This run uses the ASAP7 PDK with modified .lib files. The gates' delay, capacitance and power values were changed, so the results differ from those of the original ASAP7. The other PDK files (.lef, .gds, wire RC) are unchanged.

[src/rtl/gray_arb.sv]
// gray_arb: two-master round-robin arbiter in front of a zero-latency grayscale image memory.
// Define GRAY_ARB_STAT_EN to add saturating per-master read counters (m0_cnt / m1_cnt).
module gray_arb #(
    parameter int MAX_BURST = 9
) (
    input  logic        clk,
    input  logic        reset_n,
    input  logic        m0_req,
    input  logic [13:0] m0_addr,
    output logic        m0_gnt,
    output logic [7:0]  m0_data,
    output logic        m0_dvalid,
    input  logic        m1_req,
    input  logic [13:0] m1_addr,
    output logic        m1_gnt,
    output logic [7:0]  m1_data,
    output logic        m1_dvalid,
    input  logic        gray_ready,
    output logic        gray_req,
    output logic [13:0] gray_addr,
    input  logic [7:0]  gray_data
`ifdef GRAY_ARB_STAT_EN
    ,
    output logic [15:0] m0_cnt,
    output logic [15:0] m1_cnt
`endif
);

    typedef enum logic [1:0] {
        IDLE = 2'd0,
        OWN0 = 2'd1,
        OWN1 = 2'd2
    } state_t;

    localparam logic [3:0] BURST_LAST = 4'(MAX_BURST - 1);

    state_t     state, state_nxt;
    logic       last_owner, last_owner_nxt;
    logic [3:0] burst_cnt, burst_cnt_nxt;
    logic       armed;
    logic       owning;
    logic       own_req, other_req, release_own;

    // armed holds off arbitration for one edge after reset so the first grant lands on the second edge
    always_ff @(posedge clk or negedge reset_n) begin
        if (!reset_n) begin
            state      <= IDLE;
            last_owner <= 1'b1;
            burst_cnt  <= 4'd0;
            armed      <= 1'b0;
        end else begin
            state      <= state_nxt;
            last_owner <= last_owner_nxt;
            burst_cnt  <= burst_cnt_nxt;
            armed      <= 1'b1;
        end
    end

    always_comb begin
        owning         = (state == OWN0) || (state == OWN1);
        own_req        = (state == OWN1) ? m1_req : m0_req;
        other_req      = (state == OWN1) ? m0_req : m1_req;
        // staying put implies a dvalid this cycle, so the burst limit only needs the counter and the rival
        release_own    = !own_req || !gray_ready || ((burst_cnt == BURST_LAST) && other_req);

        state_nxt      = state;
        last_owner_nxt = last_owner;
        burst_cnt_nxt  = burst_cnt;
        m0_gnt         = (state == OWN0);
        m1_gnt         = (state == OWN1);
        gray_req       = owning;
        gray_addr      = 14'd0;
        m0_data        = 8'd0;
        m1_data        = 8'd0;
        m0_dvalid      = 1'b0;
        m1_dvalid      = 1'b0;

        case (state)
            IDLE: begin
                if (armed && gray_ready && (m0_req || m1_req)) begin
                    burst_cnt_nxt = 4'd0;
                    state_nxt     = (m0_req && (!m1_req || last_owner)) ? OWN0 : OWN1;
                end
            end
            OWN0: begin
                gray_addr = m0_addr;
                m0_data   = gray_data;
                m0_dvalid = m0_req & gray_ready;
            end
            OWN1: begin
                gray_addr = m1_addr;
                m1_data   = gray_data;
                m1_dvalid = m1_req & gray_ready;
            end
            default: state_nxt = IDLE;
        endcase

        if (owning) begin
            if (release_own) begin
                last_owner_nxt = (state == OWN1);
                burst_cnt_nxt  = 4'd0;
                if (other_req && gray_ready) begin
                    state_nxt = (state == OWN0) ? OWN1 : OWN0;
                end else begin
                    state_nxt = IDLE;
                end
            end else begin
                burst_cnt_nxt = (burst_cnt == BURST_LAST) ? 4'd0 : burst_cnt + 4'd1;
            end
        end
    end

`ifdef GRAY_ARB_STAT_EN
    always_ff @(posedge clk or negedge reset_n) begin
        if (!reset_n) begin
            m0_cnt <= 16'd0;
            m1_cnt <= 16'd0;
        end else begin
            if (m0_dvalid && (m0_cnt != 16'hFFFF)) m0_cnt <= m0_cnt + 16'd1;
            if (m1_dvalid && (m1_cnt != 16'hFFFF)) m1_cnt <= m1_cnt + 16'd1;
        end
    end
`endif

endmodule
[config.mk]
export PLATFORM = asap7
export DESIGN_NAME = gray_arb
export DESIGN_NICKNAME = d
export VERILOG_FILES = /design/src/rtl/gray_arb.sv
export SDC_FILE = /design/constraint.sdc
export NUM_CORES = 1
export LEC_CHECK = 0
export BUFFER_PORTS_ARGS = -buffer_cell BUFx4_ASAP7_75t_R
export CORE_MARGIN = 1.2
export CORE_UTILIZATION = 45
export CORNER = TC
export DETAILED_ROUTE_END_ITERATION = 6
export PLACE_DENSITY = 0.87
export RECOVER_POWER = 100
export SLEW_MARGIN = 10
export SYNTH_ARGS = -nofsm -noshare
export SYNTH_HDL_FRONTEND = slang
export SYNTH_SLANG_ARGS = --single-unit
export TC_NLDM_LIB_FILES = /design/modified/asap7sc7p5t_AO_RVT_TT_nldm_211120.lib /design/modified/asap7sc7p5t_INVBUF_RVT_TT_nldm_220122.lib /design/modified/asap7sc7p5t_OA_RVT_TT_nldm_211120.lib /design/modified/asap7sc7p5t_SIMPLE_RVT_TT_nldm_211120.lib /design/modified/asap7sc7p5t_SEQ_RVT_TT_nldm_220123.lib
[constraint.sdc]
# times in ps, capacitances in fF
create_clock -name clk -period 590 [get_ports clk]
set_input_delay 88.5 -clock clk [delete_from_list [all_inputs] [get_ports clk]]
set_output_delay 88.5 -clock clk [all_outputs]
set_load 2 [all_outputs]
[asap7_excerpts/config.mk]
# Excerpt of asap7/config.mk
# The design's config.mk overrides what is set with ?=.
export DONT_USE_CELLS          = *x1p*_ASAP7* *xp*_ASAP7*
export DONT_USE_CELLS          += SDF* ICG*
export MIN_ROUTING_LAYER       ?= M2
export MIN_CLK_ROUTING_LAYER   ?= M4
export MAX_ROUTING_LAYER       ?= M7
[asap7_excerpts/tech.lef]
# Excerpt of asap7/lef/asap7_tech_1x_201209.lef
LAYER M2
  TYPE ROUTING ;
  DIRECTION HORIZONTAL ;
  WIDTH 0.018 ;
  PITCH 0.045 0.036 ;
END M2
LAYER M3
  TYPE ROUTING ;
  DIRECTION VERTICAL ;
  PITCH 0.036 ;
  WIDTH 0.018 ;
END M3
LAYER M4
  TYPE ROUTING ;
  DIRECTION HORIZONTAL ;
  PITCH 0.048 ;
  WIDTH 0.024 ;
END M4
LAYER M5
  TYPE ROUTING ;
  DIRECTION VERTICAL ;
  PITCH 0.048 ;
  WIDTH 0.024 ;
END M5
LAYER M6
  TYPE ROUTING ;
  DIRECTION HORIZONTAL ;
  PITCH 0.064 ;
  WIDTH 0.032 ;
END M6
LAYER M7
  TYPE ROUTING ;
  DIRECTION VERTICAL ;
  PITCH 0.064 ;
  WIDTH 0.032 ;
  TYPE ROUTING ;
  DIRECTION VERTICAL ;
END M7
# Excerpt of asap7/lef/asap7sc7p5t_28_R_1x_220121a.lef
SITE asap7sc7p5t
  CLASS CORE ;
  SIZE 0.054 BY 0.270 ;
END asap7sc7p5t
[asap7_excerpts/setRC.tcl]
# Excerpt of asap7/setRC.tcl
# kohm/um and fF/um, for estimates until the routed wires are extracted.
set_layer_rc -layer M2 -resistance 4.62311E-02 -capacitance 1.84542E-01
set_layer_rc -layer M3 -resistance 3.63251E-02 -capacitance 1.53955E-01
set_layer_rc -layer M4 -resistance 2.03083E-02 -capacitance 1.89434E-01
set_layer_rc -layer M5 -resistance 1.93005E-02 -capacitance 1.71593E-01
set_layer_rc -layer M6 -resistance 1.18619E-02 -capacitance 1.76146E-01
set_layer_rc -layer M7 -resistance 1.25311E-02 -capacitance 1.47030E-01
set_wire_rc -signal -resistance 3.23151E-02 -capacitance 1.73323E-01
set_wire_rc -clock -resistance 5.13971E-02 -capacitance 1.44549E-01
[asap7_excerpts/modified/cells.lib]
/* modified .lib: these are not the original PDK's values */
/* An excerpt, not the whole library; the values are the modified ones that the flow read. It holds,
   for a selection of cell families, the type with the most instances after synthesis (run 1). Some
   cells of the worst setup path after synthesis (run 1) are included. Delay tables are given for
   some arcs of that path, cut to the rows and columns near its slews and loads. Of an arc's
   conditions, only those that set its delay on the path are kept. Further tables are examples, with
   their first few index points only. All files have the units and conditions of the first. Other
   cells, attributes and tables are omitted. */
/* /design/modified/asap7sc7p5t_AO_RVT_TT_nldm_211120.lib (modified) */
library (asap7sc7p5t_AO_RVT_TT_nldm_211120) {
  delay_model : table_lookup;
  capacitive_load_unit (1,ff);
  leakage_power_unit : "1pW";
  time_unit : "1ps";
  voltage_unit : "1V";
  nom_voltage : 0.7;
  lu_table_template (delay_template_7x7_x1) {
    variable_1 : input_net_transition;
    variable_2 : total_output_net_capacitance;
  }
  power_lut_template (power_template_7x7_x1) {
    variable_1 : input_transition_time;
    variable_2 : total_output_net_capacitance;
  }
  cell (AO22x1_ASAP7_75t_R) {
    area : 0.13122;
    leakage_power () {
      value : 171.093;
    }
    pin (Y) {
      direction : output;
      function : "(A1 * A2) + (B1 * B2)";
      timing () {
        related_pin : "A2";
        timing_sense : positive_unate;
        timing_type : combinational;
        when : "(A1 * !B1 * B2)";
        cell_rise (delay_template_7x7_x1) {
          index_1 ("10, 20, 40");
          index_2 ("0.72, 1.44, 2.88, 5.76");
          values ( \
            "19.9635, 23.1194, 28.6379, 38.8499", \
            "22.8304, 25.9779, 31.4997, 41.7208", \
            "27.6676, 30.8599, 36.4146, 46.6535" \
          );
        }
      }
      internal_power () {
        related_pin : "B2";
        when : "(!A1 * !A2 * B1)";
        rise_power (power_template_7x7_x1) {
          index_1 ("5, 10");
          index_2 ("0.72, 1.44");
          values ( \
            "0.0767743, 0.0799207", \
            "0.0746808, 0.0775061" \
          );
        }
      }
    }
    pin (A1) {
      direction : input;
      capacitance : 0.410615;
      rise_capacitance : 0.410615;
      fall_capacitance : 0.41001;
    }
    pin (A2) {
      direction : input;
      capacitance : 0.449434;
      rise_capacitance : 0.444685;
      fall_capacitance : 0.449434;
    }
    pin (B1) {
      direction : input;
      capacitance : 0.436625;
      rise_capacitance : 0.436625;
      fall_capacitance : 0.430748;
    }
    pin (B2) {
      direction : input;
      capacitance : 0.465786;
      rise_capacitance : 0.465786;
      fall_capacitance : 0.465563;
    }
  }
}
/* /design/modified/asap7sc7p5t_INVBUF_RVT_TT_nldm_220122.lib (modified) */
library (asap7sc7p5t_INVBUF_RVT_TT_nldm_211120) {
  lu_table_template (delay_template_7x7_x1) {
    variable_1 : input_net_transition;
    variable_2 : total_output_net_capacitance;
  }
  cell (BUFx2_ASAP7_75t_R) {
    area : 0.0729;
    leakage_power () {
      value : 203.275;
    }
    pin (Y) {
      direction : output;
      function : "A";
      timing () {
        related_pin : "A";
        timing_sense : positive_unate;
        timing_type : combinational;
        cell_rise (delay_template_7x7_x1) {
          index_1 ("5, 10, 20, 40");
          index_2 ("2.88, 5.76, 11.52, 23.04");
          values ( \
            "21.7244, 28.134, 40.405, 64.6313", \
            "23.5567, 30.0838, 42.2817, 66.4813", \
            "27.0459, 33.4272, 45.6223, 69.8719", \
            "32.9024, 39.3503, 51.5975, 75.7849" \
          );
        }
      }
    }
    pin (A) {
      direction : input;
      capacitance : 0.710591;
      rise_capacitance : 0.710591;
      fall_capacitance : 0.710526;
    }
  }
  cell (INVx1_ASAP7_75t_R) {
    area : 0.04374;
    leakage_power () {
      value : 101.294;
    }
    pin (Y) {
      direction : output;
      function : "!A";
    }
    pin (A) {
      direction : input;
      capacitance : 0.886497;
      rise_capacitance : 0.886497;
      fall_capacitance : 0.886095;
    }
  }
  cell (INVx2_ASAP7_75t_R) {
    area : 0.05832;
    pin (Y) {
      direction : output;
      function : "!A";
      timing () {
        related_pin : "A";
        timing_sense : negative_unate;
        timing_type : combinational;
        cell_rise (delay_template_7x7_x1) {
          index_1 ("40, 80");
          index_2 ("2.88, 5.76, 11.52");
          values ( \
            "23.096, 31.9829, 45.5402", \
            "31.329, 43.8153, 61.9493" \
          );
        }
      }
    }
    pin (A) {
      direction : input;
      capacitance : 1.70572;
      rise_capacitance : 1.70572;
      fall_capacitance : 1.704;
    }
  }
}
/* /design/modified/asap7sc7p5t_OA_RVT_TT_nldm_211120.lib (modified) */
library (asap7sc7p5t_OA_RVT_TT_nldm_211120) {
  lu_table_template (delay_template_7x7_x1) {
    variable_1 : input_net_transition;
    variable_2 : total_output_net_capacitance;
  }
  cell (OA211x2_ASAP7_75t_R) {
    area : 0.11664;
    leakage_power () {
      value : 207.564;
    }
    pin (Y) {
      direction : output;
      function : "(A1 * B * C) + (A2 * B * C)";
      timing () {
        related_pin : "A1";
        timing_sense : positive_unate;
        timing_type : combinational;
        cell_rise (delay_template_7x7_x1) {
          index_1 ("5, 10, 20");
          index_2 ("1.44, 2.88, 5.76");
          values ( \
            "28.3936, 32.9123, 40.4568", \
            "29.9144, 34.4388, 41.9743", \
            "33.2549, 37.7629, 45.2762" \
          );
        }
      }
    }
    pin (A1) {
      direction : input;
      capacitance : 0.551544;
      rise_capacitance : 0.545929;
      fall_capacitance : 0.551544;
    }
    pin (A2) {
      direction : input;
      capacitance : 0.584106;
      rise_capacitance : 0.583816;
      fall_capacitance : 0.584106;
    }
    pin (B) {
      direction : input;
      capacitance : 0.445008;
      rise_capacitance : 0.445008;
      fall_capacitance : 0.43793;
    }
    pin (C) {
      direction : input;
      capacitance : 0.457033;
      rise_capacitance : 0.457033;
      fall_capacitance : 0.447317;
    }
  }
}
/* /design/modified/asap7sc7p5t_SIMPLE_RVT_TT_nldm_211120.lib (modified) */
library (asap7sc7p5t_SIMPLE_RVT_TT_nldm_211120) {
  lu_table_template (delay_template_7x7_x1) {
    variable_1 : input_net_transition;
    variable_2 : total_output_net_capacitance;
  }
  power_lut_template (power_template_7x7_x1) {
    variable_1 : input_transition_time;
    variable_2 : total_output_net_capacitance;
  }
  cell (AND2x2_ASAP7_75t_R) {
    area : 0.08748;
    pin (Y) {
      direction : output;
      function : "(A * B)";
      timing () {
        related_pin : "B";
        timing_sense : positive_unate;
        timing_type : combinational;
        cell_rise (delay_template_7x7_x1) {
          index_1 ("10, 20, 40, 80");
          index_2 ("1.44, 2.88");
          values ( \
            "18.7274, 21.9362", \
            "21.4402, 24.6253", \
            "25.9752, 29.2382", \
            "31.9735, 35.272" \
          );
        }
      }
    }
    pin (A) {
      direction : input;
      capacitance : 0.521992;
      rise_capacitance : 0.521992;
      fall_capacitance : 0.507711;
    }
    pin (B) {
      direction : input;
      capacitance : 0.568428;
      rise_capacitance : 0.568107;
      fall_capacitance : 0.568428;
    }
  }
  cell (AND3x1_ASAP7_75t_R) {
    area : 0.08748;
    leakage_power () {
      value : 134.011;
    }
    pin (Y) {
      direction : output;
      function : "(A * B * C)";
      internal_power () {
        related_pin : "C";
        rise_power (power_template_7x7_x1) {
          index_1 ("5, 10");
          index_2 ("0.72, 1.44, 2.88");
          values ( \
            "0.0682664, 0.0712442, 0.0744449", \
            "0.0660215, 0.0688629, 0.0720828" \
          );
        }
      }
    }
    pin (A) {
      direction : input;
      capacitance : 0.636935;
      rise_capacitance : 0.63623;
      fall_capacitance : 0.636935;
    }
    pin (B) {
      direction : input;
      capacitance : 0.597256;
      rise_capacitance : 0.597256;
      fall_capacitance : 0.584389;
    }
    pin (C) {
      direction : input;
      capacitance : 0.596473;
      rise_capacitance : 0.596473;
      fall_capacitance : 0.582419;
    }
  }
  cell (NAND2x1_ASAP7_75t_R) {
    area : 0.08748;
    leakage_power () {
      value : 145.064;
    }
    pin (Y) {
      direction : output;
      function : "(!A) + (!B)";
      timing () {
        related_pin : "A";
        timing_sense : negative_unate;
        timing_type : combinational;
        cell_rise (delay_template_7x7_x1) {
          index_1 ("5, 10");
          index_2 ("0.72, 1.44, 2.88");
          values ( \
            "10.7922, 13.875, 19.8877", \
            "12.5762, 15.7602, 21.7528" \
          );
        }
      }
    }
    pin (A) {
      direction : input;
      capacitance : 0.990183;
      rise_capacitance : 0.990183;
      fall_capacitance : 0.953971;
    }
    pin (B) {
      direction : input;
      capacitance : 0.990331;
      rise_capacitance : 0.988843;
      fall_capacitance : 0.990331;
    }
  }
  cell (NOR2x1_ASAP7_75t_R) {
    area : 0.08748;
    leakage_power () {
      value : 102.578;
    }
    pin (Y) {
      direction : output;
      function : "(!A * !B)";
      timing () {
        related_pin : "A";
        timing_sense : negative_unate;
        timing_type : combinational;
        cell_rise (delay_template_7x7_x1) {
          index_1 ("5, 10, 20");
          index_2 ("0.72, 1.44, 2.88");
          values ( \
            "9.11622, 11.872, 17.301", \
            "10.5931, 13.3707, 18.8279", \
            "12.938, 16.0287, 21.5152" \
          );
        }
      }
    }
    pin (A) {
      direction : input;
      capacitance : 1.06144;
      rise_capacitance : 1.02157;
      fall_capacitance : 1.06144;
    }
    pin (B) {
      direction : input;
      capacitance : 1.07821;
      rise_capacitance : 1.07821;
      fall_capacitance : 1.07559;
    }
  }
  cell (OR5x1_ASAP7_75t_R) {
    area : 0.11664;
    leakage_power () {
      value : 115.233;
    }
    pin (Y) {
      direction : output;
      function : "(A) + (B) + (C) + (D) + (E)";
      timing () {
        related_pin : "A";
        timing_sense : positive_unate;
        timing_type : combinational;
        cell_rise (delay_template_7x7_x1) {
          index_1 ("5, 10, 20");
          index_2 ("0.72, 1.44");
          values ( \
            "13.3985, 16.0202", \
            "14.801, 17.402", \
            "17.4818, 20.0634" \
          );
        }
      }
    }
    pin (A) {
      direction : input;
      capacitance : 0.656159;
      rise_capacitance : 0.656159;
      fall_capacitance : 0.654427;
    }
    pin (B) {
      direction : input;
      capacitance : 0.596477;
      rise_capacitance : 0.581858;
      fall_capacitance : 0.596477;
    }
    pin (C) {
      direction : input;
      capacitance : 0.594368;
      rise_capacitance : 0.57933;
      fall_capacitance : 0.594368;
    }
    pin (D) {
      direction : input;
      capacitance : 0.595168;
      rise_capacitance : 0.580442;
      fall_capacitance : 0.595168;
    }
    pin (E) {
      direction : input;
      capacitance : 0.642549;
      rise_capacitance : 0.626756;
      fall_capacitance : 0.642549;
    }
  }
  cell (TIEHIx1_ASAP7_75t_R) {
    area : 0.04374;
    leakage_power () {
      value : 1.2188;
    }
    pin (H) {
      direction : output;
      function : "1";
    }
  }
}
/* /design/modified/asap7sc7p5t_SEQ_RVT_TT_nldm_220123.lib (modified) */
library (asap7sc7p5t_SEQ_RVT_TT_nldm_220123) {
  lu_table_template (delay_template_7x7) {
    variable_1 : input_net_transition;
    variable_2 : total_output_net_capacitance;
  }
  power_lut_template (passive_power_template_7x1) {
    variable_1 : input_transition_time;
  }
  cell (DFFASRHQNx1_ASAP7_75t_R) {
    area : 0.37908;
    leakage_power () {
      value : 352.037;
    }
    pin (QN) {
      direction : output;
      function : "IQN";
      timing () {
        related_pin : "CLK";
        timing_sense : non_unate;
        timing_type : rising_edge;
        cell_fall (delay_template_7x7) {
          index_1 ("5, 10");
          index_2 ("2.88, 5.76");
          values ( \
            "61.1667, 73.3872", \
            "62.7403, 74.9608" \
          );
        }
      }
    }
    pin (CLK) {
      direction : input;
      capacitance : 0.624914;
      rise_capacitance : 0.624914;
      fall_capacitance : 0.62248;
      internal_power () {
        when : "(!D * !RESETN * !SETN * !QN)";
        rise_power (passive_power_template_7x1) {
          index_1 ("5, 10");
          values ( \
            "0.162879, 0.161106" \
          );
        }
      }
    }
    pin (D) {
      direction : input;
      capacitance : 0.758267;
      rise_capacitance : 0.758267;
      fall_capacitance : 0.754319;
    }
    pin (RESETN) {
      direction : input;
      capacitance : 0.998717;
      rise_capacitance : 0.998717;
      fall_capacitance : 0.995387;
    }
    pin (SETN) {
      direction : input;
      capacitance : 1.45726;
      rise_capacitance : 1.45427;
      fall_capacitance : 1.45726;
    }
    ff (IQN,IQNN) {
      clear : "!SETN";
      clocked_on : "CLK";
      next_state : "!D";
      preset : "!RESETN";
    }
  }
}
(results with the modified .lib)
=== The excerpt's cells in the synthesized netlist (run 1) ===
{| class="wikitable"
|+ Cells by type
! cell !! number !! total area (um^2)
|-
| AND3x1 || 22 || 1.925
|-
| AO22x1 || 15 || 1.968
|-
| DFFASRHQNx1 || 8 || 3.033
|-
| AND2x2 || 8 || 0.700
|-
| INVx1 || 7 || 0.306
|-
| OA211x2 || 6 || 0.700
|-
| BUFx2 || 5 || 0.364
|-
| INVx2 || 4 || 0.233
|-
| NOR2x1 || 3 || 0.262
|-
| OR5x1 || 2 || 0.233
|-
| NAND2x1 || 2 || 0.175
|-
| TIEHIx1 || 1 || 0.044
|-
| types not in the excerpt (15) || 24 || 2.508
|-
| all cells || 107 || 12.451
|}

=== Cell delays on the worst setup path before layout (run 1) ===
No wires, ideal clock.

* Kind: flip-flop to output port
* Launch clock arrival: 0.0 ps

{| class="wikitable"
|+ Arc by arc
! cell !! arc !! edges !! input transition (ps) !! output load (fF) !! cell delay (ps) !! arrival at the output (ps)
|-
| DFFASRHQNx1 || CLK to QN || rise to fall || 0.0 || 4.19 || 65.2 || 65.2
|-
| INVx2 || A to Y || fall to rise || 42.3 || 2.89 || 23.6 || 88.8
|-
| AND2x2 || B to Y || rise to rise || 27.0 || 1.60 || 23.4 || 112.1
|-
| BUFx2 || A to Y || rise to rise || 11.8 || 5.04 || 29.1 || 141.2
|-
| BUFx2 || A to Y || rise to rise || 27.4 || 6.34 || 36.9 || 178.1
|-
| AO22x1 || A2 to Y || rise to rise || 33.5 || 2.00 || 31.4 || 209.5
|}

* Arrival time: 209.5 ps
* Data required time: 501.5 ps
* Path slack: 292.0 ps

(results with the modified .lib)
==> reports/qor.yml, run 1 <==
run_status:
  status: "complete, no violations"
sta:
  tightest_slew_ps: 117
  tns_ps: 0
  fin_worst_skew_ps: 2.78
  whs_ps: 46.3
  setup_viol: 0
  clock.fmax_mhz: 2310
  rsz0062_at_grt: "false"
  fin_crit_ps: 433
  finalCritPeriodShare: 0.734
  maxSlewHeadroom: 0.633
  hold_viol: 0
  slew_violations: 0
synthesis:
  synth-seq-area-share: 0.244
  yosys_register_bits: 8
  synth_area_leaders: "DFFASRHQNx1 (24%), AO22x1 (16%), AND3x1 (15%)"
  syn_avg_cell_area_um2: 0.116
  ys_types: 27
  yosysTopAreaCell: "DFFASRHQNx1"
  synth_area_um2: 12.5
  syn_inst: 107
  yosys_warnings: 1
  yosysTopAreaCellShare: 0.244
placement:
  routabilityCongestion: 0.531
  place_inst: 217
  dpl.hpwl_um: 351
  io_buffers: 75
final_layout:
  fin_cells: 220
  fin_nets: 227
  syn_to_final_growth_pct: 67.7
  drive_above_1_share: 0.554
  layout_commonest_cell: "BUFx4"
  diodes: 0
  n_fill_cell: 128
  layout_common_cells: "BUFx4 (74), AND3x1 (22), AO22x1 (15)"
clocking:
  cts_setup_buffers: 0
  cts_sinks: 8
  cts_resized: 0
  clk_pin_slew_worst_paths_ps: 18
  htreeDepth: 1
  clk-insertion-delay-late_ps: 42
  postCtsHoldBufs: 0
  clock_path_buffers: 2
  cts_tree: "built"
  cts_buffers: 3
  cts_root_buf: "BUFx2"
pwr:
  ir_drop_mv: 3.01
  power_density_nw_per_um2: 6120
  p_total_mw: 0.128
  leakage_nw: 29.8
run:
  maxCapViolCount: 0
critical_path:
  arrival_ps: 345
  start_kind: "flop"
  r2r_slack_ps: 248
  cpMaxStageDelayCell: "DFFASRHQNx1"
  critPathKind: "flop to output port"
  cp_cell_sequence: "INVx1 > AND2x2 > AO22x1 > BUFx4"
  rr_endpoint: "burst_cnt[2]"
  r2r-start: "state[1]"
  cp_top_family: "buffers and inverters"
  r2r_cells: 5
  worstSetupEndpointType: "output port"
  crit_fanout: 21
  cpPeakStageDelay_ps: 97
  required_ps: 501
  path_buf_inv: 2
drt:
  wl_um: 414
  via_count: 1380
  wl_per_cell_um: 1.88
  drt_iter0_drc: 49
  via_per_inst: 6.27
  drc: 0
  final_antenna_net_count: 0
  drt_first_pass_iters: 3
grt:
  track_usage: 0.0843
  overflow: 0
  grt_max_degree: 22
  grt_pass1_vias: 1278
  grt_pass1_wl_um: 641
min_path:
  hold_path_class: "input pin to async pin"
floorplan:
  start_util: 0.494
  fp.dieH_um: 7.66
  row_count: 18
  dieArea_um2: 58.7
  die_w_um: 7.66
  ios: 76
  core-area_um2: 25.2
[synthesized netlist by cell type]
cell type     n
INVx3         2
INVx1         7
AND4x1        1
TIEHIx1       1
AO21x2        2
OA21x2        1
OR2x2         1
AND3x1       22
INVx2         4
BUFx3         2
AO32x1        2
OAI21x1       1
OR3x1         1
BUFx2         5
AND2x2        8
OA31x2        1
DFFASRHQNx1   8
OA211x2       6
OR5x1         2
AO221x1       1
AO21x1        6
OR4x1         1
BUFx6f        1
AO22x1       15
NOR2x1        3
NAND2x1       2
BUFx4f        1
[registers in the layout (all words and copies together) (netlist names)]
name / flops
armed: 1
burst_cnt: 4
last_owner: 1
state: 2
[where the power goes]
| group | internal (mW) | switching (mW) | leakage [nW] |
|---|---|---|---|
| Sequential | 0.0111 | 0.0104 | 1.51 |
| Combinational | 0.0414 | 0.0555 | 27.9 |
| Clock | 0.00302 | 0.00623 | 0.305 |
| Total | 0.0556 | 0.0721 | 29.8 |
[how the worst max path moves through the flow]
stage                   from             to  cells after the start
finish              state[1]   gray_addr[0]                      4
global route        state[1]   gray_addr[0]                      4
CTS                 state[1]   gray_addr[0]                      4
detailed placement  state[1]   gray_addr[0]                      4
global placement    state[1]   gray_addr[0]                      4
floorplan           state[0]  gray_addr[10]                      5
[stage by stage]
stage / instance area [um2] / setup WS (ps) / utilization
finish: 20.9 / 157 / 0.829
global placement: 20.7 / 218 / 0.822
floorplan: 12.8 / 292 / -
detailed placement: 20.7 / 211 / 0.822
CTS: 20.9 / 163 / 0.830
global route: 20.9 / 145 / 0.829
[logic make-up (layout without fill, tap and decap cells)]
kind of cell / Yosys count / after routing / synth area share
buffers and inverters: 22 / 91 / 0.119
other: 1 / 9 / 0.00351
flip-flops: 8 / 8 / 0.244
AO/OA/AOI/OAI: 35 / 35 / 0.338
AND/OR/NAND/NOR: 41 / 41 / 0.295
[metal layers]
metal | vias up | wire (um) | track usage
M7 | - | 0 | 0
M6 | 0 | 0 | 0
M5 | 0 | 19 | 0.0311
M4 | 30 | 61 | 0.0332
M3 | 125 | 178 | 0.154
M2 | 686 | 155 | 0.195
M1 | 539 | - | -
[layout make-up]
type                    count  area [um2]  area share
well taps                  36        1.05      0.0503
tie cells                   9       0.394      0.0189
inverters                  13       0.671      0.0321
repair buffers             75        7.63       0.365
clock buffers               3       0.219      0.0105
flip-flops and latches      8        3.03       0.145
multi-input cells          76        7.89       0.378
(Power assumes the default switching activity.)
==> run 2: changes to the inputs <==
--- a/config.mk
+++ b/config.mk
@@ -5,12 +5,13 @@
 export SDC_FILE = /design/constraint.sdc
 export NUM_CORES = 1
 export LEC_CHECK = 0
+export ABC_AREA = 1
 export BUFFER_PORTS_ARGS = -buffer_cell BUFx4_ASAP7_75t_R
 export CORE_MARGIN = 1.2
-export CORE_UTILIZATION = 45
+export CORE_UTILIZATION = 38
 export CORNER = TC
 export DETAILED_ROUTE_END_ITERATION = 6
-export PLACE_DENSITY = 0.87
+export PLACE_DENSITY = 0.77
 export RECOVER_POWER = 100
 export SLEW_MARGIN = 10
 export SYNTH_ARGS = -nofsm -noshare
==> constraint.sdc (replaced) <==
# times in ps, capacitances in fF
create_clock -name clk -period 360 [get_ports clk]
set_input_delay 54 -clock clk [delete_from_list [all_inputs] [get_ports clk]]
set_output_delay 54 -clock clk [all_outputs]
set_load 2 [all_outputs]
(results with the modified .lib)
==> run 2 against run 1 <==
Sequential cell count unchanged. Synthesized cell count increased by 4.7%. Die area increased by 18%. Critical path type unchanged. Sequential power increased by 22%. Cell count increased by 6.8%. Utilization decreased by 16 points. Sequential share of layout area decreased by 0.82 points.
==> reports/qor.yml, run 2 <==
run_status:
  status: "complete, no violations"  # unchanged
sta:
  slew_violations: 0  # unchanged
  finalCritPeriodShare: 0.945
  tns_ps: 0  # unchanged
  whs_ps: 9.96  # was 46.3 ps
  fin_crit_ps: 340
  maxSlewHeadroom: 0.681  # was 0.633
  setup_viol: 0  # unchanged
  clock.fmax_mhz: 2940
  worst_slack_ps: 19.8  # was 157 ps
  fin_worst_skew_ps: 3.77  # was 2.78 ps
  rsz0062_at_grt: "false"  # unchanged
  hold_viol: 0  # unchanged
  tightest_slew_ps: 102  # was 117 ps
critical_path:
  critPathKind: "flop to output port"  # unchanged
  worstSetupEndpointType: "output port"  # unchanged
  crit_fanout: 19  # was 21
  r2r_slack_ps: 68  # was 248 ps
  start_kind: "flop"  # unchanged
  arrival_ps: 286  # was 345 ps
  required_ps: 306  # was 501 ps
final_layout:
  syn_to_final_growth_pct: 66.6  # was 67.7%
  final_util: 0.669  # was 0.829
  largest_register: "burst_cnt"  # unchanged
  layout_commonest_cell: "BUFx4"  # unchanged
  layout_common_cells: "BUFx4 (74), AND3x1 (19), AO22x1 (16)"  # was BUFx4 (74), AND3x1 (22), AO22x1 (15)
  reg_top3: "burst_cnt: 4 flops, state: 2 flops"  # unchanged
  finish.instance_area_um2: 22.1  # was 20.9 um2
  largest_register_ffs: 4  # unchanged
  n_fill_cell: 200  # was 128
  drive_above_1_share: 0.472  # was 0.554
  diodes: 0  # unchanged
  fin_nets: 236  # was 227
min_path:
  hold_path_class: "input pin to async pin"  # unchanged
synthesis:
  synthArstFlopShare: 1.00  # unchanged
  ys_types: 24  # was 27
  synth_adder_area_share: 0  # unchanged
  synth_comb_area_leader: "compound AO/OA/AOI/OAI gates"  # unchanged
  netlist_top_cells_count: "AND3x1 (19), AO22x1 (15), NAND2x1 (12), INVx1 (9), DFFASRHQNx1 (8)"  # was AND3x1 (22), AO22x1 (15), AND2x2 (8), DFFASRHQNx1 (8), INVx1 (7)
  yosysTopAreaCellShare: 0.228  # was 0.244
  yosys_warnings: 1  # unchanged
  yosys_register_bits: 8  # unchanged
  synth_area_um2: 13.3  # was 12.5 um2
  synth-seq-area-share: 0.228  # was 0.244
  yosysTopAreaCell: "DFFASRHQNx1"  # unchanged
  synth.most_common_cell: "AND3x1"  # unchanged
  syn_inst: 112  # was 107
  synth_ff_type: "DFFASRHQNx1"  # unchanged
  synth_area_leaders: "DFFASRHQNx1 (23%), AO22x1 (15%), AND3x1 (13%)"  # was DFFASRHQNx1 (24%), AO22x1 (16%), AND3x1 (15%)
  synth_xor_area_frac: 0.0121  # was 0
  syn_avg_cell_area_um2: 0.119  # was 0.116 um2
  synth-compound-area-share: 0.336  # was 0.338
  synthSimpleGateAreaFrac: 0.330  # was 0.295
clocking:
  clk_pin_slew_worst_paths_ps: 22  # was 18 ps
  cts_tree: "built"  # unchanged
  cts_resized: 0  # unchanged
  clk-insertion-delay-late_ps: 44  # was 42 ps
  htreeDepth: 1  # unchanged
  cts_root_buf: "BUFx2"  # unchanged
  cts_buffers: 3  # unchanged
  clock_path_buffers: 2  # unchanged
  cts_setup_buffers: 0  # unchanged
  postCtsHoldBufs: 0  # unchanged
  cts_sinks: 8  # unchanged
grt:
  track_usage: 0.0741  # was 0.0843
  overflow: 0  # unchanged
  grt_max_degree: 20  # was 22
  grt_pass1_wl_um: 644  # was 641 um
  grt_pass1_vias: 1356  # was 1,278
floorplan:
  die_w_um: 8.31  # was 7.66 um
  start_util: 0.402  # was 0.494
  fp.dieH_um: 8.31  # was 7.66 um
  dieArea_um2: 69.1  # was 58.7 um2
  row_count: 21  # was 18
  ios: 76  # unchanged
  core-area_um2: 33.1  # was 25.2 um2
drt:
  final_antenna_net_count: 0  # unchanged
  wl_per_cell_um: 1.79  # was 1.88 um
  wl_um: 420  # was 414 um
  via_count: 1395  # was 1,380
  drt_first_pass_iters: 2  # was 3
  drt_iter0_drc: 8  # was 49
  drc: 0  # unchanged
  via_per_inst: 5.94  # was 6.27
placement:
  dpl.hpwl_um: 365  # was 351 um
  io_buffers: 75  # unchanged
  dpl_worst_slack_ps: 67.7  # was 211 ps
  routabilityCongestion: 0.520  # was 0.531
  place_area_um2: 22.1  # was 20.7 um2
pwr:
  leakage_nw: 30.2  # was 29.8 nW
  ir_drop_mv: 7.72  # was 3.01 mV
  power_density_nw_per_um2: 10800  # was 6120 nW/um2
run:
  maxCapViolCount: 0  # unchanged
[run 2: changes by cell type after synthesis, moves of 4 or more]
cell | before | now
AOI21x1 | 0 | 6
AND2x2 | 8 | 3
NAND2x1 | 2 | 12
NOR2x2 | 0 | 4
OAI21x1 | 1 | 5
OA211x2 | 6 | 0
[run 2: worst max-delay path, stage by stage, from the launching register on]
cell and delay, ps:
DFFASRHQNx1 68, INVx3 39, NOR2x2 42, INVx3 24
NAND2x1 24, BUFx4 37
[run 2: final timing paths]
check,start,to,depth (start not counted)
min in group clk,last_owner,last_owner,1
hold / removal,reset_n,burst_cnt[0],1
max in group asynchronous,reset_n,last_owner,1
hold reg to reg,last_owner,last_owner,1
setup reg to reg,state[1],burst_cnt[1],6
setup / recovery,state[1],gray_req,5
[run 2: logic make-up after synthesis]
kind of cell | count (synthesis)
AOI/OAI and AO/OA | 37
xor gates and xnor gates | 1
buffers and inverters | 19
DFF | 8
other | 1
and+or+nand+nor | 46
[run 2: where the power goes]
part / total, mW / internal (mW) / switching [mW]
combinational: 0.197 / 0.0718 / 0.125
clock: 0.0166 / 0.00497 / 0.0116
sequential: 0.0262 / 0.0176 / 0.00853
[run 2: per-stage QoR]
step	power [mW]	std cells
floorplan	0.168	120
global placement	0.226	232
detailed placement	0.228	232
CTS	0.245	235
global route	0.253	235
finish	0.240	235
[run 2: layout make-up]
cell class / instances / area [um2] / share of cell area
Clock buffer: 3 / 0.219 / 0.00988
Tie cell: 9 / 0.394 / 0.0178
Multi-Input combinational cell: 84 / 8.88 / 0.401
Sequential cell: 8 / 3.03 / 0.137
Timing Repair Buffer: 77 / 7.79 / 0.352
Tap cell: 42 / 1.22 / 0.0553
Inverter: 12 / 0.598 / 0.0270
[run 2: layer usage]
metal,wire length [um],track usage
M7,0,0
M5,42,0.0364
M4,54,0.0375
M6,0,0
M3,174,0.139
M2,148,0.153
==> run 3: changes to the inputs <==
==> constraint.sdc (replaced) <==
# times in ps, capacitances in fF
create_clock -name clk -period 360 [get_ports clk]
set_input_delay 18 -clock clk [delete_from_list [all_inputs] [get_ports clk]]
set_output_delay 18 -clock clk [all_outputs]
set_load 2 [all_outputs]
(results with the modified .lib)
==> run 3 against run 2 <==
Sequential cell count did not move. Sequential share of layout area is 0.21 points lower. Cell count grew 1.3%. Clock power down 2%. Sequential power hardly changed. Critical path type unchanged. Critical endpoint unchanged. Highest routed layer unchanged.
==> reports/qor.yml, run 3 (same netlist as run 2, synthesis figures left out) <==
run_status:
  status: "complete, no violations"  # unchanged
drt:
  final_antenna_net_count: 0  # unchanged
  m2_length_um: 149  # was 148 um
  via_count: 1411  # was 1,395
  route.m3.wl_um: 176  # was 174 um
  wl_um: 422  # was 420 um
  route.m4.wl_um: 56  # was 54 um
  via_per_inst: 5.93  # was 5.94
  wl_per_cell_um: 1.77  # was 1.79 um
  drt_first_pass_iters: 2  # unchanged
  drt_iter0_drc: 54  # was 8
  drc: 0  # unchanged
floorplan:
  start_util: 0.402  # unchanged
  die_w_um: 8.31  # unchanged
  dieArea_um2: 69.1  # unchanged
  row_count: 21  # unchanged
  core-area_um2: 33.1  # unchanged
  ios: 76  # unchanged
  fp.dieH_um: 8.31  # unchanged
sta:
  finalCritPeriodShare: 0.902  # was 0.945
  fin_crit_ps: 325  # was 340 ps
  fin_worst_skew_ps: 3.33  # was 3.77 ps
  slew_violations: 0  # unchanged
  rsz0062_at_grt: "false"  # unchanged
  tns_ps: 0  # unchanged
  worst_slack_ps: 35.4  # was 19.8 ps
  clock.fmax_mhz: 3080  # was 2940 MHz
  hold_viol: 0  # unchanged
  setup_viol: 0  # unchanged
  tightest_slew_ps: 71.2  # was 102 ps
  whs_ps: 16.6  # was 9.96 ps
  maxSlewHeadroom: 0.778  # was 0.681
final_layout:
  diodes: 0  # unchanged
  finish.instance_area_um2: 22.5  # was 22.1 um2
  layout_common_cells: "BUFx4 (75), AND3x1 (19), AO22x1 (15)"  # was BUFx4 (74), AND3x1 (19), AO22x1 (16)
  largest_register: "burst_cnt"  # unchanged
  n_fill_cell: 184  # was 200
  syn_to_final_growth_pct: 69.3  # was 66.6%
  drive_above_1_share: 0.490  # was 0.472
  fin_nets: 239  # was 236
  fin_cells: 238  # was 235
  layout_commonest_cell: "BUFx4"  # unchanged
  largest_register_ffs: 4  # unchanged
  reg_top3: "burst_cnt: 4 flops, state: 2 flops"  # unchanged
pwr:
  ir_drop_mv: 6.48  # was 7.72 mV
  p_int_mw: 0.0959  # was 0.0944 mW
  power_density_nw_per_um2: 10800  # about the same
  p_sw_frac: 0.605  # was 0.606
  clkPwrFrac: 0.067  # was 0.069
  power.switching_mw: 0.147  # was 0.145 mW
  leakage_nw: 30.7  # was 30.2 nW
  seq_power_share: 0.108  # was 0.109
  p_comb_frac: 0.825  # was 0.822
critical_path:
  arrival_ps: 307  # was 286 ps
  r2r_cells: 6  # unchanged
  required_ps: 342  # was 306 ps
  start_kind: "flop"  # unchanged
  crit_fanout: 19  # unchanged
  cpPeakStageDelay_ps: 68  # about the same
  cp_cell_sequence: "INVx3 > NOR2x2 > INVx1 > NAND2x1 > BUFx4"  # was INVx3 > NOR2x2 > INVx3 > NAND2x1 > BUFx4
  worstSetupEndpointType: "output port"  # unchanged
  critPathKind: "flop to output port"  # unchanged
  cpMaxStageDelayCell: "DFFASRHQNx1"  # unchanged
clocking:
  cts_resized: 0  # unchanged
  cts_setup_buffers: 0  # unchanged
  htreeDepth: 1  # unchanged
  clock_path_buffers: 2  # unchanged
  cts_sinks: 8  # unchanged
  postCtsHoldBufs: 2  # was 0
  clk-insertion-delay-late_ps: 43  # was 44 ps
  cts_buffers: 3  # unchanged
  cts_root_buf: "BUFx2"  # unchanged
  clk_pin_slew_worst_paths_ps: 21  # was 22 ps
  cts_tree: "built"  # unchanged
placement:
  dpl_worst_slack_ps: 83.7  # was 67.7 ps
  routabilityCongestion: 0.505  # was 0.520
  dpl.hpwl_um: 372  # was 365 um
  place_inst: 233  # was 232
  place_area_um2: 22.2  # was 22.1 um2
  io_buffers: 75  # unchanged
grt:
  grt_pass1_vias: 1381  # was 1,356
  overflow: 0  # unchanged
  grt_max_degree: 20  # unchanged
  grt_pass1_wl_um: 654  # was 644 um
  track_usage: 0.0738  # was 0.0741
run:
  maxCapViolCount: 0  # unchanged
min_path:
  hold_path_class: "input pin to async pin"  # unchanged
run 3: area by class of cell:
class | count | area [um2] | share of cell area
Timing Repair Buffer | 80 | 8.03 | 0.357
Tap cell | 42 | 1.22 | 0.0545
Sequential cell | 8 | 3.03 | 0.135
Multi-Input combinational cell | 84 | 9.01 | 0.401
Clock buffer | 3 | 0.219 | 0.00973
Inverter | 12 | 0.569 | 0.0253
Tie cell | 9 | 0.394 | 0.0175
run 3: path summary, 6_finish.rpt:
kind                                 to  startpoint  slack (ps)
max in group asynchronous    last_owner     reset_n         306
hold reg to reg              last_owner  last_owner          56
setup reg to reg           burst_cnt[1]    state[1]          74
hold / removal             burst_cnt[3]     reset_n          17
setup / recovery               gray_req    state[1]          35
min in group clk               state[1]  gray_ready          26
run 3: worst max-delay path: cells and delay by family (launching register included):
family | cells | cell delay (ps)
buffers and inverters | 3 | 119
DFF | 1 | 68
and+or+nand+nor | 2 | 70
run 3: power groups by stage:
stage          Clock [mW]  Sequential [mW]  Combinational, mW
2_1_floorplan           0           0.0240              0.144
3_3_place_gp            0           0.0265              0.201
3_5_place_dp            0           0.0268              0.204
4_1_cts            0.0164           0.0264              0.205
5_1_grt            0.0174           0.0269              0.212
6_report           0.0162           0.0263              0.201
run 3: metrics by stage:
step | util | total power [mW]
6_report | 0.680 | 0.243
5_1_grt | 0.680 | 0.256
4_1_cts | 0.682 | 0.247
3_5_place_dp | 0.671 | 0.230
3_3_place_gp | 0.671 | 0.228
2_1_floorplan | - | 0.168
run 3: layer usage:
| layer | up-vias | part of all wire | global-route usage |
|---|---|---|---|
| M1 | 551 | - | - |
| M4 | 38 | 0.13 | 0.0308 |
| M2 | 699 | 0.35 | 0.162 |
| M6 | 0 | 0 | 0 |
| M5 | 0 | 0.095 | 0.0332 |
| M7 | - | 0 | 0 |
| M3 | 123 | 0.42 | 0.137 |
